`src/rtl/rom_load_sequencer.sv`:
```
// rom_load_sequencer: halts the CPU, streams bytes into the ROM chips over a shared wishbone
// backdoor, then pulses CPU reset. Define ROM_LOAD_TIMEOUT_EN to bound each write by ACK_TIMEOUT.
module rom_load_sequencer #(
    parameter int NUM_ROMS     = 4,
    parameter int ROM_CAPACITY = 256,
    parameter int HALT_SETTLE  = 8,
    parameter int RESET_CYCLES = 4,
    parameter int ACK_TIMEOUT  = 15
) (
    input  logic                clock,
    input  logic                reset,
    input  logic                start,
    input  logic [11:0]         base_addr,
    input  logic [11:0]         len,
    input  logic                byte_valid,
    input  logic [7:0]          byte_data,
    output logic                byte_ready,
    output logic                wb_cyc_o,
    output logic [NUM_ROMS-1:0] wb_stb_o,
    output logic                wb_we_o,
    output logic [31:0]         wb_addr_o,
    output logic [31:0]         wb_data_o,
    input  logic [NUM_ROMS-1:0] wb_ack_i,
    output logic                halt,
    output logic                cpu_reset,
    output logic                busy,
    output logic                done,
    output logic                error
);
    localparam int ADDR_BITS = $clog2(ROM_CAPACITY);
    localparam logic [11:0] OFFSET_MASK = 12'((1 << ADDR_BITS) - 1);
    localparam logic [11:0] ROM_COUNT   = 12'(NUM_ROMS);
    localparam logic [15:0] HALT_LAST   = 16'(HALT_SETTLE - 1);
    localparam logic [15:0] RESET_LAST  = 16'(RESET_CYCLES - 1);
    // The phase counter only needs to reach the longest timed phase; it saturates there.
    localparam int CNT_MAX_A = (HALT_SETTLE > RESET_CYCLES) ? HALT_SETTLE : RESET_CYCLES;
    localparam int CNT_MAX   = (CNT_MAX_A > ACK_TIMEOUT) ? CNT_MAX_A : ACK_TIMEOUT;
    localparam logic [15:0] CNT_TOP = 16'(CNT_MAX);
`ifdef ROM_LOAD_TIMEOUT_EN
    localparam logic [15:0] ACK_LAST = 16'(ACK_TIMEOUT - 1);
`endif

    typedef enum logic [2:0] {
        ST_IDLE    = 3'd0,
        ST_HALT    = 3'd1,
        ST_FETCH   = 3'd2,
        ST_WRITE   = 3'd3,
        ST_RELEASE = 3'd4
    } state_t;

    state_t              state_r, next_state_s;
    logic [15:0]         cnt_r;
    logic [11:0]         ptr_r, remaining_r;
    logic [11:0]         chip_s, offset_s;
    logic [NUM_ROMS-1:0] chip_sel_s;
    logic                chip_ok_s, accept_s, ack_s, timeout_s, advance_s, last_s;

    logic                byte_ready_r, cyc_r, halt_r, cpu_reset_r, busy_r, done_r, error_r;
    logic [NUM_ROMS-1:0] stb_r;
    logic [31:0]         addr_r, data_r;

    function automatic logic [NUM_ROMS-1:0] chip_onehot(input logic [11:0] chip);
        logic [NUM_ROMS-1:0] sel;
        sel = {NUM_ROMS{1'b0}};
        for (int i = 0; i < NUM_ROMS; i++) begin
            sel[i] = (chip == 12'(i));
        end
        return sel;
    endfunction

    // Address decode, handshake qualifiers and next-state selection.
    always_comb begin
        chip_s     = 12'(ptr_r >> ADDR_BITS);
        offset_s   = ptr_r & OFFSET_MASK;
        chip_ok_s  = (chip_s < ROM_COUNT);
        chip_sel_s = chip_onehot(chip_s);
        accept_s   = (state_r == ST_FETCH) && byte_valid;
        ack_s      = |wb_ack_i;
`ifdef ROM_LOAD_TIMEOUT_EN
        timeout_s  = (state_r == ST_WRITE) && !ack_s && (cnt_r == ACK_LAST);
`else
        timeout_s  = 1'b0;
`endif
        // A byte aimed past the last chip is retired straight from FETCH.
        advance_s  = (accept_s && !chip_ok_s) ||
                     ((state_r == ST_WRITE) && (ack_s || timeout_s));
        last_s     = (remaining_r == 12'd1);
        next_state_s = state_r;
        case (state_r)
            ST_IDLE: begin
                if (start) next_state_s = ST_HALT;
                else       next_state_s = ST_IDLE;
            end
            ST_HALT: begin
                if (cnt_r == HALT_LAST) begin
                    if (remaining_r == 12'd0) next_state_s = ST_RELEASE;
                    else                      next_state_s = ST_FETCH;
                end else begin
                    next_state_s = ST_HALT;
                end
            end
            ST_FETCH: begin
                if (accept_s && chip_ok_s) next_state_s = ST_WRITE;
                else if (advance_s)        next_state_s = last_s ? ST_RELEASE : ST_FETCH;
                else                       next_state_s = ST_FETCH;
            end
            ST_WRITE: begin
                if (advance_s) next_state_s = last_s ? ST_RELEASE : ST_FETCH;
                else           next_state_s = ST_WRITE;
            end
            ST_RELEASE: begin
                if (cnt_r == RESET_LAST) next_state_s = ST_IDLE;
                else                     next_state_s = ST_RELEASE;
            end
            default: next_state_s = ST_IDLE;
        endcase
    end

    // State register and per-phase cycle counter, cleared on every state change.
    always_ff @(posedge clock) begin
        if (reset) begin
            state_r <= ST_IDLE;
            cnt_r   <= 16'd0;
        end else begin
            state_r <= next_state_s;
            if (next_state_s != state_r) cnt_r <= 16'd0;
            else if (cnt_r != CNT_TOP)   cnt_r <= cnt_r + 16'd1;
            else                         cnt_r <= cnt_r;
        end
    end

    // Program pointer, byte count, captured bus word and sticky error.
    always_ff @(posedge clock) begin
        if (reset) begin
            ptr_r       <= 12'd0;
            remaining_r <= 12'd0;
            addr_r      <= 32'd0;
            data_r      <= 32'd0;
            error_r     <= 1'b0;
        end else begin
            if ((state_r == ST_IDLE) && start) begin
                ptr_r       <= base_addr;
                remaining_r <= len;
            end else if (advance_s) begin
                ptr_r       <= ptr_r + 12'd1;
                remaining_r <= remaining_r - 12'd1;
            end
            if (accept_s && chip_ok_s) begin
                addr_r <= {18'd0, offset_s, 2'b00};
                data_r <= {24'd0, byte_data};
            end
            if ((state_r == ST_IDLE) && start)           error_r <= 1'b0;
            else if ((accept_s && !chip_ok_s) || timeout_s) error_r <= 1'b1;
        end
    end

    // Control outputs are registered from the next state so they line up with it.
    always_ff @(posedge clock) begin
        if (reset) begin
            byte_ready_r <= 1'b0;
            cyc_r        <= 1'b0;
            stb_r        <= {NUM_ROMS{1'b0}};
            halt_r       <= 1'b0;
            cpu_reset_r  <= 1'b0;
            busy_r       <= 1'b0;
            done_r       <= 1'b0;
        end else begin
            byte_ready_r <= (next_state_s == ST_FETCH);
            cyc_r        <= (next_state_s == ST_WRITE);
            stb_r        <= (next_state_s == ST_WRITE) ? chip_sel_s : {NUM_ROMS{1'b0}};
            halt_r       <= (next_state_s != ST_IDLE);
            cpu_reset_r  <= (next_state_s == ST_RELEASE);
            busy_r       <= (next_state_s != ST_IDLE);
            done_r       <= (state_r == ST_RELEASE) && (next_state_s == ST_IDLE);
        end
    end

    assign byte_ready = byte_ready_r;
    assign wb_cyc_o   = cyc_r;
    assign wb_stb_o   = stb_r;
    assign wb_we_o    = cyc_r;
    assign wb_addr_o  = addr_r;
    assign wb_data_o  = data_r;
    assign halt       = halt_r;
    assign cpu_reset  = cpu_reset_r;
    assign busy       = busy_r;
    assign done       = done_r;
    assign error      = error_r;
endmodule
```
`config.mk`:
```
export PLATFORM = ihp-sg13g2
export DESIGN_NAME = rom_load_sequencer
export DESIGN_NICKNAME = d
export VERILOG_FILES = /design/src/rtl/rom_load_sequencer.sv
export SDC_FILE = /design/constraint.sdc
export NUM_CORES = 1
export LEC_CHECK = 0
export ABC_AREA = 1
export BUFFER_PORTS_ARGS = -buffer_cell sg13g2_buf_2
export CORE_ASPECT_RATIO = 0.8
export CORE_UTILIZATION = 50
export CTS_BUF_LIST = sg13g2_buf_8
export DETAILED_ROUTE_END_ITERATION = 10
export PLACE_DENSITY_LB_ADDON = 0.08
export SYNTH_ARGS = -nofsm -noshare
export SYNTH_HDL_FRONTEND = slang
export SYNTH_SLANG_ARGS = --single-unit
```
`constraint.sdc`:
```
create_clock -name clock -period 1.4 [get_ports clock]
set_input_delay 0.14 -clock clock [delete_from_list [all_inputs] [get_ports clock]]
set_output_delay 0.14 -clock clock [all_outputs]
set_load 0.02 [all_outputs]
```
==> results of run 1 <==
layout by cell type, fill, tap and decap left out, drive strengths merged:
| cell | synthesis | final |
|---|---|---|
| buf | 65 | 146 |
| inv | 58 | 70 |
| tiehi | 1 | 68 |
| dfrbpq | 68 | 68 |
| tielo | 1 | 48 |
| nor2 | 48 | 48 |
| nand2 | 44 | 44 |
| o21ai | 41 | 41 |
| a21oi | 40 | 40 |
| nand3 | 20 | 20 |
| nor3 | 18 | 18 |
| xnor2 | 8 | 8 |
| nand2b | 7 | 7 |
| a221oi | 7 | 7 |
| nor4 | 6 | 6 |
| nand4 | 5 | 5 |
| a22oi | 5 | 5 |
| xor2 | 5 | 5 |
| nor2b | 5 | 5 |
| nand3b | 3 | 3 |
| a21o | 3 | 3 |
| and2 | 3 | 3 |
| or3 | 1 | 1 |
layer usage:
metal / GRT usage, % / vias up / wire (um)
Metal2: 18.5 / 1441 / 6920
Metal3: 13.7 / 47 / 6250
Metal1: - / 1806 / -
Metal4: 0 / 0 / 212
Metal5: 0 / - / 0
cells by family after synthesis:
group,count (synthesis),synth area share (%)
and+or+nand+nor,160,21.4
buffers and inverters,123,12.1
AOI/OAI and AO/OA,96,13.8
other,2,0.216
xor gates and xnor gates,13,2.81
DFF,68,49.7
registers in the layout, indices dropped and copies added (netlist names):
| name | flops |
|---|---|
| busy | 1 |
| byte_ready | 1 |
| cnt_r | 16 |
| done | 1 |
| error | 1 |
| ptr_r | 12 |
| remaining_r | 12 |
| state_r | 3 |
| wb_addr_o | 8 |
| wb_cyc_o | 1 |
| wb_data_o | 8 |
| wb_stb_o | 4 |
path summary, 6_finish.rpt:
path	from	end	slack [ns]	cells past startpoint
worst min register to register	wb_data_o[3]	wb_data_o[3]	0.28	2
worst min-delay path	base_addr[6]	ptr_r[6]	0.10	3
worst max-delay path	cnt_r[1]	cnt_r[15]	0.004	11
worst max register to register	cnt_r[1]	cnt_r[15]	0.004	11
worst max-delay path, delay by kind of cell, from the launching register on:
| kind | cells | cell delay, ns |
|---|---|---|
| buf+inv | 1 | 0.11 |
| flops | 1 | 0.19 |
| simple gates | 10 | 0.97 |
layout make-up:
cell class,instances,area [um2]
fill,684,4440
sequential,68,3340
multi-input combinational,269,2630
timing repair buffer,129,1130
tie,116,842
clock buffer,17,401
inverter,58,327
clock inverter,12,65.3
metrics by stage:
step	power (mW)	instance area, um2	setup TNS, ns
finish	4.61	8730	0
global route	4.77	8730	-2.29
CTS	4.61	8590	-0.00250
detailed placement	3.13	8050	-0.696
global placement	3.13	8050	0
floorplan	3.05	7540	0
power by group through the flow:
stage | clock, mW | sequential, mW | combinational [mW]
finish | 1.46 | 2.74 | 0.409
floorplan | 0 | 2.76 | 0.292
detailed placement | 0 | 2.76 | 0.371
global route | 1.58 | 2.74 | 0.454
CTS | 1.50 | 2.74 | 0.375
global placement | 0 | 2.76 | 0.366
repair_timing:
item | CTS | global route
setup buffers | 4 | 9
gates resized for setup | 7 | 19
gates cloned | 0 | 0
endpoints found under the setup margin | 19 | 36
pin swaps | 2 | 18
==> run_results.csv, run 1 <==
group,metric,value,unit
timing,setup_slack,0.00432,ns
route,routed_via_density,4.92,
yosys,postSynthCellCount,462,
timing,worst_pin_slew,0.208,ns
finish,final_core_util,66.3,%
timing,fin_crit_sh,99.7,%
timing,clock_skew,0.00703,ns
setup_path,crit_type,"flip-flop to flip-flop",
timing,min_period,1.40,ns
finish,final_nets,699,
pwr,clkPwrFrac,31.7,%
pwr,ir_worst_vdd,8100,uV
route,vias,3294,
yosys,synth_area_leaders,"dfrbpq_1 (50%), buf_1 (6.9%), o21ai_1 (5.5%), a21oi_1 (5.4%), inv_1 (4.5%)",
placed_design,dp_slack,-0.112,ns
run_status,violations,"fanout limit",
yosys,ys_ff_latch,68,
yosys,netlist_area,6710,um2
setup_path,critPathMaxStageDelay,0.19,ns
floorplanning,n_tap_cell,0,
clock_network,clock-root-buffer,"buf_8",
finish,diodes,0,
yosys,synth_top_cell_by_area,"dfrbpq_1",
setup_path,critPathArrivalTime,1.49,ns
yosys,synthTopCellsByCount,"dfrbpq_1 (68), buf_1 (64), inv_1 (55)",
timing,drv_fanout,1,
floorplanning,row_count,27,
grt,grt_start_max_net_pins,17,
timing,slew_violations,0,
yosys,avgSynthCellArea,14.5,um2
floorplanning,dieArea,22800,um2
pwr,p_int,3.76,mW
flow_run,cap_violations,0,
setup_path,cp-start-kind,"flip-flop",
worst_hold_path,hold_class,"primary input to flip-flop",
placed_design,gp_congestion,0.554,
placed_design,dp_cells,627,
pwr,p_comb_share,8.9,%
clock_network,clockBufferDepth,2,
pwr,p_seq_share,59.4,%
clock_network,holdBufCountCts,0,
setup_path,critPathMaxFanout,3,
clock_network,clkTransAtPathRegs,0.03,ns
yosys,synth_flop_cell,"dfrbpq_1",
clock_network,cts_buffers,17,
route,wl_per_cell,20.0,um
floorplanning,chipWidth,164,um
pwr,sw_frac_of_total,18.4,%
floorplanning,die_y,139,um
timing,setup_viol,0,
floorplanning,ios,116,
route,routed_wl,13400,um
clock_network,clkSinkCount,68,
setup_path,end_kind,"flip-flop",
setup_path,slowest_stage,"dfrbpq_2",
route,first_pass_iters,4,
timing,hold_violations,0,
finish,layout-drive-gt1-share,21.5,%
timing,timing.fmax,716,MHz
run_status,outcome,"complete, but fails checks",
route,ant_nets,0,
finish,finalNonFillerCells,669,
yosys,ys_types,29,
timing,rsz0062_at_grt,"yes",
yosys,synth_top_area_share,49.7,%
floorplanning,core,13200,um2
finish,syn_to_final_growth,30.2,%
setup_path,worstPathRequired,1.49,ns
yosys,yosysSeqAreaShare,49.7,%
grt,overflow,0,
setup_path,cp_cell_sequence,"nand2_2, nor3_2, nand4_1, buf_2, nor3_2, nand3_1, nor3_2, nand2_2, nand2_2, nand2_1, nor2_1",
timing,timing.slew.headroom,91.7,%
grt,antenna_found_initial,0,
yosys,synth.most_common_cell,"dfrbpq_1",
placed_design,dpl.hpwl,10800,um
grt,first_global_vias,3435,
grt,track_usage,7.96,%
floorplanning,start_util,50.9,%
yosys,ys_warn_count,1,
clock_network,cts_htree_levels,4,
timing,fin_hold_ws,0.103,ns
pwr,p_leak,323,nW
pwr,p_sw,850,uW
placed_design,port_buffers,67,
grt,grt_pass1_wl,20600,um
route,remaining_drc_errors,0,
route,drt_iter0_drc,215,
pwr,powerDensity,528,nW/um2
clock_network,cts_tree,"built",
clock_network,clock_latency,0.23,ns
(Power assumes the default switching activity.)
==> run 2: changes to the inputs <==
--- a/config.mk
+++ b/config.mk
@@ -7,11 +7,13 @@
 export LEC_CHECK = 0
 export ABC_AREA = 1
 export BUFFER_PORTS_ARGS = -buffer_cell sg13g2_buf_2
-export CORE_ASPECT_RATIO = 0.8
+export CORE_ASPECT_RATIO = 1.75
 export CORE_UTILIZATION = 50
 export CTS_BUF_LIST = sg13g2_buf_8
 export DETAILED_ROUTE_END_ITERATION = 10
+export HOLD_SLACK_MARGIN = 0.08
 export PLACE_DENSITY_LB_ADDON = 0.08
+export SLEW_MARGIN = 20
 export SYNTH_ARGS = -nofsm -noshare
 export SYNTH_HDL_FRONTEND = slang
 export SYNTH_SLANG_ARGS = --single-unit
==> run_results.csv, run 2 (synthesis results as in run 1) <==
group,metric,value,unit
setup_path,critPathArrivalTime,1.52,ns
grt,grt_pass1_wl,21600,um
timing,fin_crit_sh,100,%
timing,slew_violations,0,
floorplanning,chipWidth,123,um
grt,overflow,0,
finish,final_common_cell,"buf_2",
floorplanning,row_count,40,
timing,worst_pin_slew,0.216,ns
floorplanning,n_tap_cell,0,
finish,diodes,0,
placed_design,gp_congestion,0.565,
setup_path,critPathMaxFanout,5,
grt,grt_start_max_net_pins,17,
setup_path,crit_type,"flip-flop to flip-flop",
finish,reg.largest.list,"cnt_r (16), ptr_r (12), remaining_r (12)",
setup_path,cp-start-kind,"flip-flop",
floorplanning,die_y,188,um
timing,clock_skew,0.00666,ns
timing,min_period,1.40,ns
finish,syn_to_final_growth,33.1,%
grt,first_global_vias,3286,
clock_network,clkSinkCount,68,
finish,largest_reg_flops,16,
finish,top_register,"cnt_r",
setup_path,critPathMaxStageDelay,0.21,ns
timing,setup_viol,1,
route,first_pass_iters,4,
clock_network,cts_buffers,17,
route,vias,3382,
placed_design,port_buffers,67,
finish,final_cell_mix,"buf_2 (76), tiehi (68), inv_1 (64)",
finish,final_nets,709,
flow_run,cap_violations,0,
route,drt_iter0_drc,155,
timing,timing.slew.headroom,91.4,%
setup_path,end_kind,"flip-flop",
worst_hold_path,hold_class,"primary input to flip-flop",
clock_network,clock-root-buffer,"buf_8",
grt,antenna_found_initial,0,
setup_path,worstPathRequired,1.52,ns
run_status,violations,"fanout limit, setup timing",
setup_path,slowest_stage,"dfrbpq_1",
floorplanning,core,13100,um2
placed_design,dpl.hpwl,11100,um
pwr,p_leak,310,nW
clock_network,clock_latency,0.23,ns
pwr,ir_worst_vdd,6390,uV
route,ant_nets,0,
route,remaining_drc_errors,0,
timing,hold_violations,0,
route,routed_wl,14200,um
timing,setup_slack,-0.00157,ns
pwr,powerDensity,520,nW/um2
timing,drv_fanout,1,
clock_network,clockBufferDepth,2,
clock_network,cts_tree,"built",
timing,tns,-0.00157,ns
finish,layout-drive-gt1-share,23.7,%
placed_design,dp_slack,-0.0657,ns
clock_network,clkTransAtPathRegs,0.03,ns
finish,finalNonFillerCells,679,
grt,track_usage,8.43,%
clock_network,cts_htree_levels,4,
placed_design,dp_cells,621,
setup_path,crit_top_cell,"nor2_2",
setup_path,cp_cell_sequence,"nor4_2, nand3_1, nor2_2, nand3b_1, and2_2, nor2_2, nand2_2, buf_1, inv_1",
timing,rsz0062_at_grt,"yes",
floorplanning,ios,116,
run_status,outcome,"complete, but fails checks",
route,routed_via_density,4.98,
floorplanning,dieArea,23100,um2
floorplanning,start_util,51.1,%
route,wl_per_cell,21.0,um
timing,timing.fmax,713,MHz
pwr,finalPower,4.64,mW
==> run 2: cell count changes in the layout (fill, tap and decap cells not counted), moves of 3 or more <==
cell | previous run | this run
nor3_2 | 6 | 10
nor3_1 | 12 | 8
buf_1 | 50 | 55
dlygate4sd3_1 | 0 | 3
inv_2 | 3 | 6
==> run 2: per-stage QoR <==
stage	instance area (um2)	util, %	hold WS [ns]
final	8930	68.0	0.117
after global routing	8930	68.0	0.0896
after CTS	8520	64.9	0.0916
after detailed placement	7990	60.8	0.278
after global placement	7990	60.8	0.274
after floorplan	7540	-	0.254
==> run 2: worst max-delay path: cells and delay by family, from the launching register on <==
kind / cells / cell delay (ns)
AND/OR/NAND/NOR: 7 / 0.94
flip-flops: 1 / 0.21
buffers and inverters: 2 / 0.13
==> run 2: area by class of cell <==
type / count / area [um2]
Clock buffer: 17 / 401
Clock inverter: 12 / 65.3
Fill cell: 657 / 4210
Inverter: 58 / 327
Multi-Input combinational cell: 269 / 2710
Sequential cell: 68 / 3340
Tie cell: 116 / 842
Timing Repair Buffer: 139 / 1250
==> run 2: worst paths after layout <==
check | startpoint | to | slack (ns) | cells after the start
worst max-delay path | cnt_r[4] | wb_cyc_o | -0.002 | 9
worst min-delay path | base_addr[7] | ptr_r[7] | 0.12 | 3
worst max register to register | cnt_r[4] | wb_cyc_o | -0.002 | 9
worst min register to register | wb_data_o[5] | wb_data_o[5] | 0.28 | 2
==> run 2: repair_timing <==
action / in CTS / in global routing
hold endpoints to repair: 4 / 1
setup endpoints to repair: 20 / 42
hold buffers: 2 / 1
gates resized for setup: 4 / 38
setup buffers: 2 / 24
pin swaps: 1 / 24
==> run 2: per-layer routing <==
metal / wire [um] / up-vias / GRT usage, %
Metal5: 0 / - / 0
Metal1: - / 1833 / -
Metal2: 8930 / 1470 / 25.4
Metal3: 4800 / 79 / 10.2
Metal4: 516 / 0 / 0.141
==> run 2: power breakdown <==
part | internal (mW) | switching (mW)
clock | 0.908 | 0.564
combinational | 0.155 | 0.272
sequential | 2.71 | 0.0313
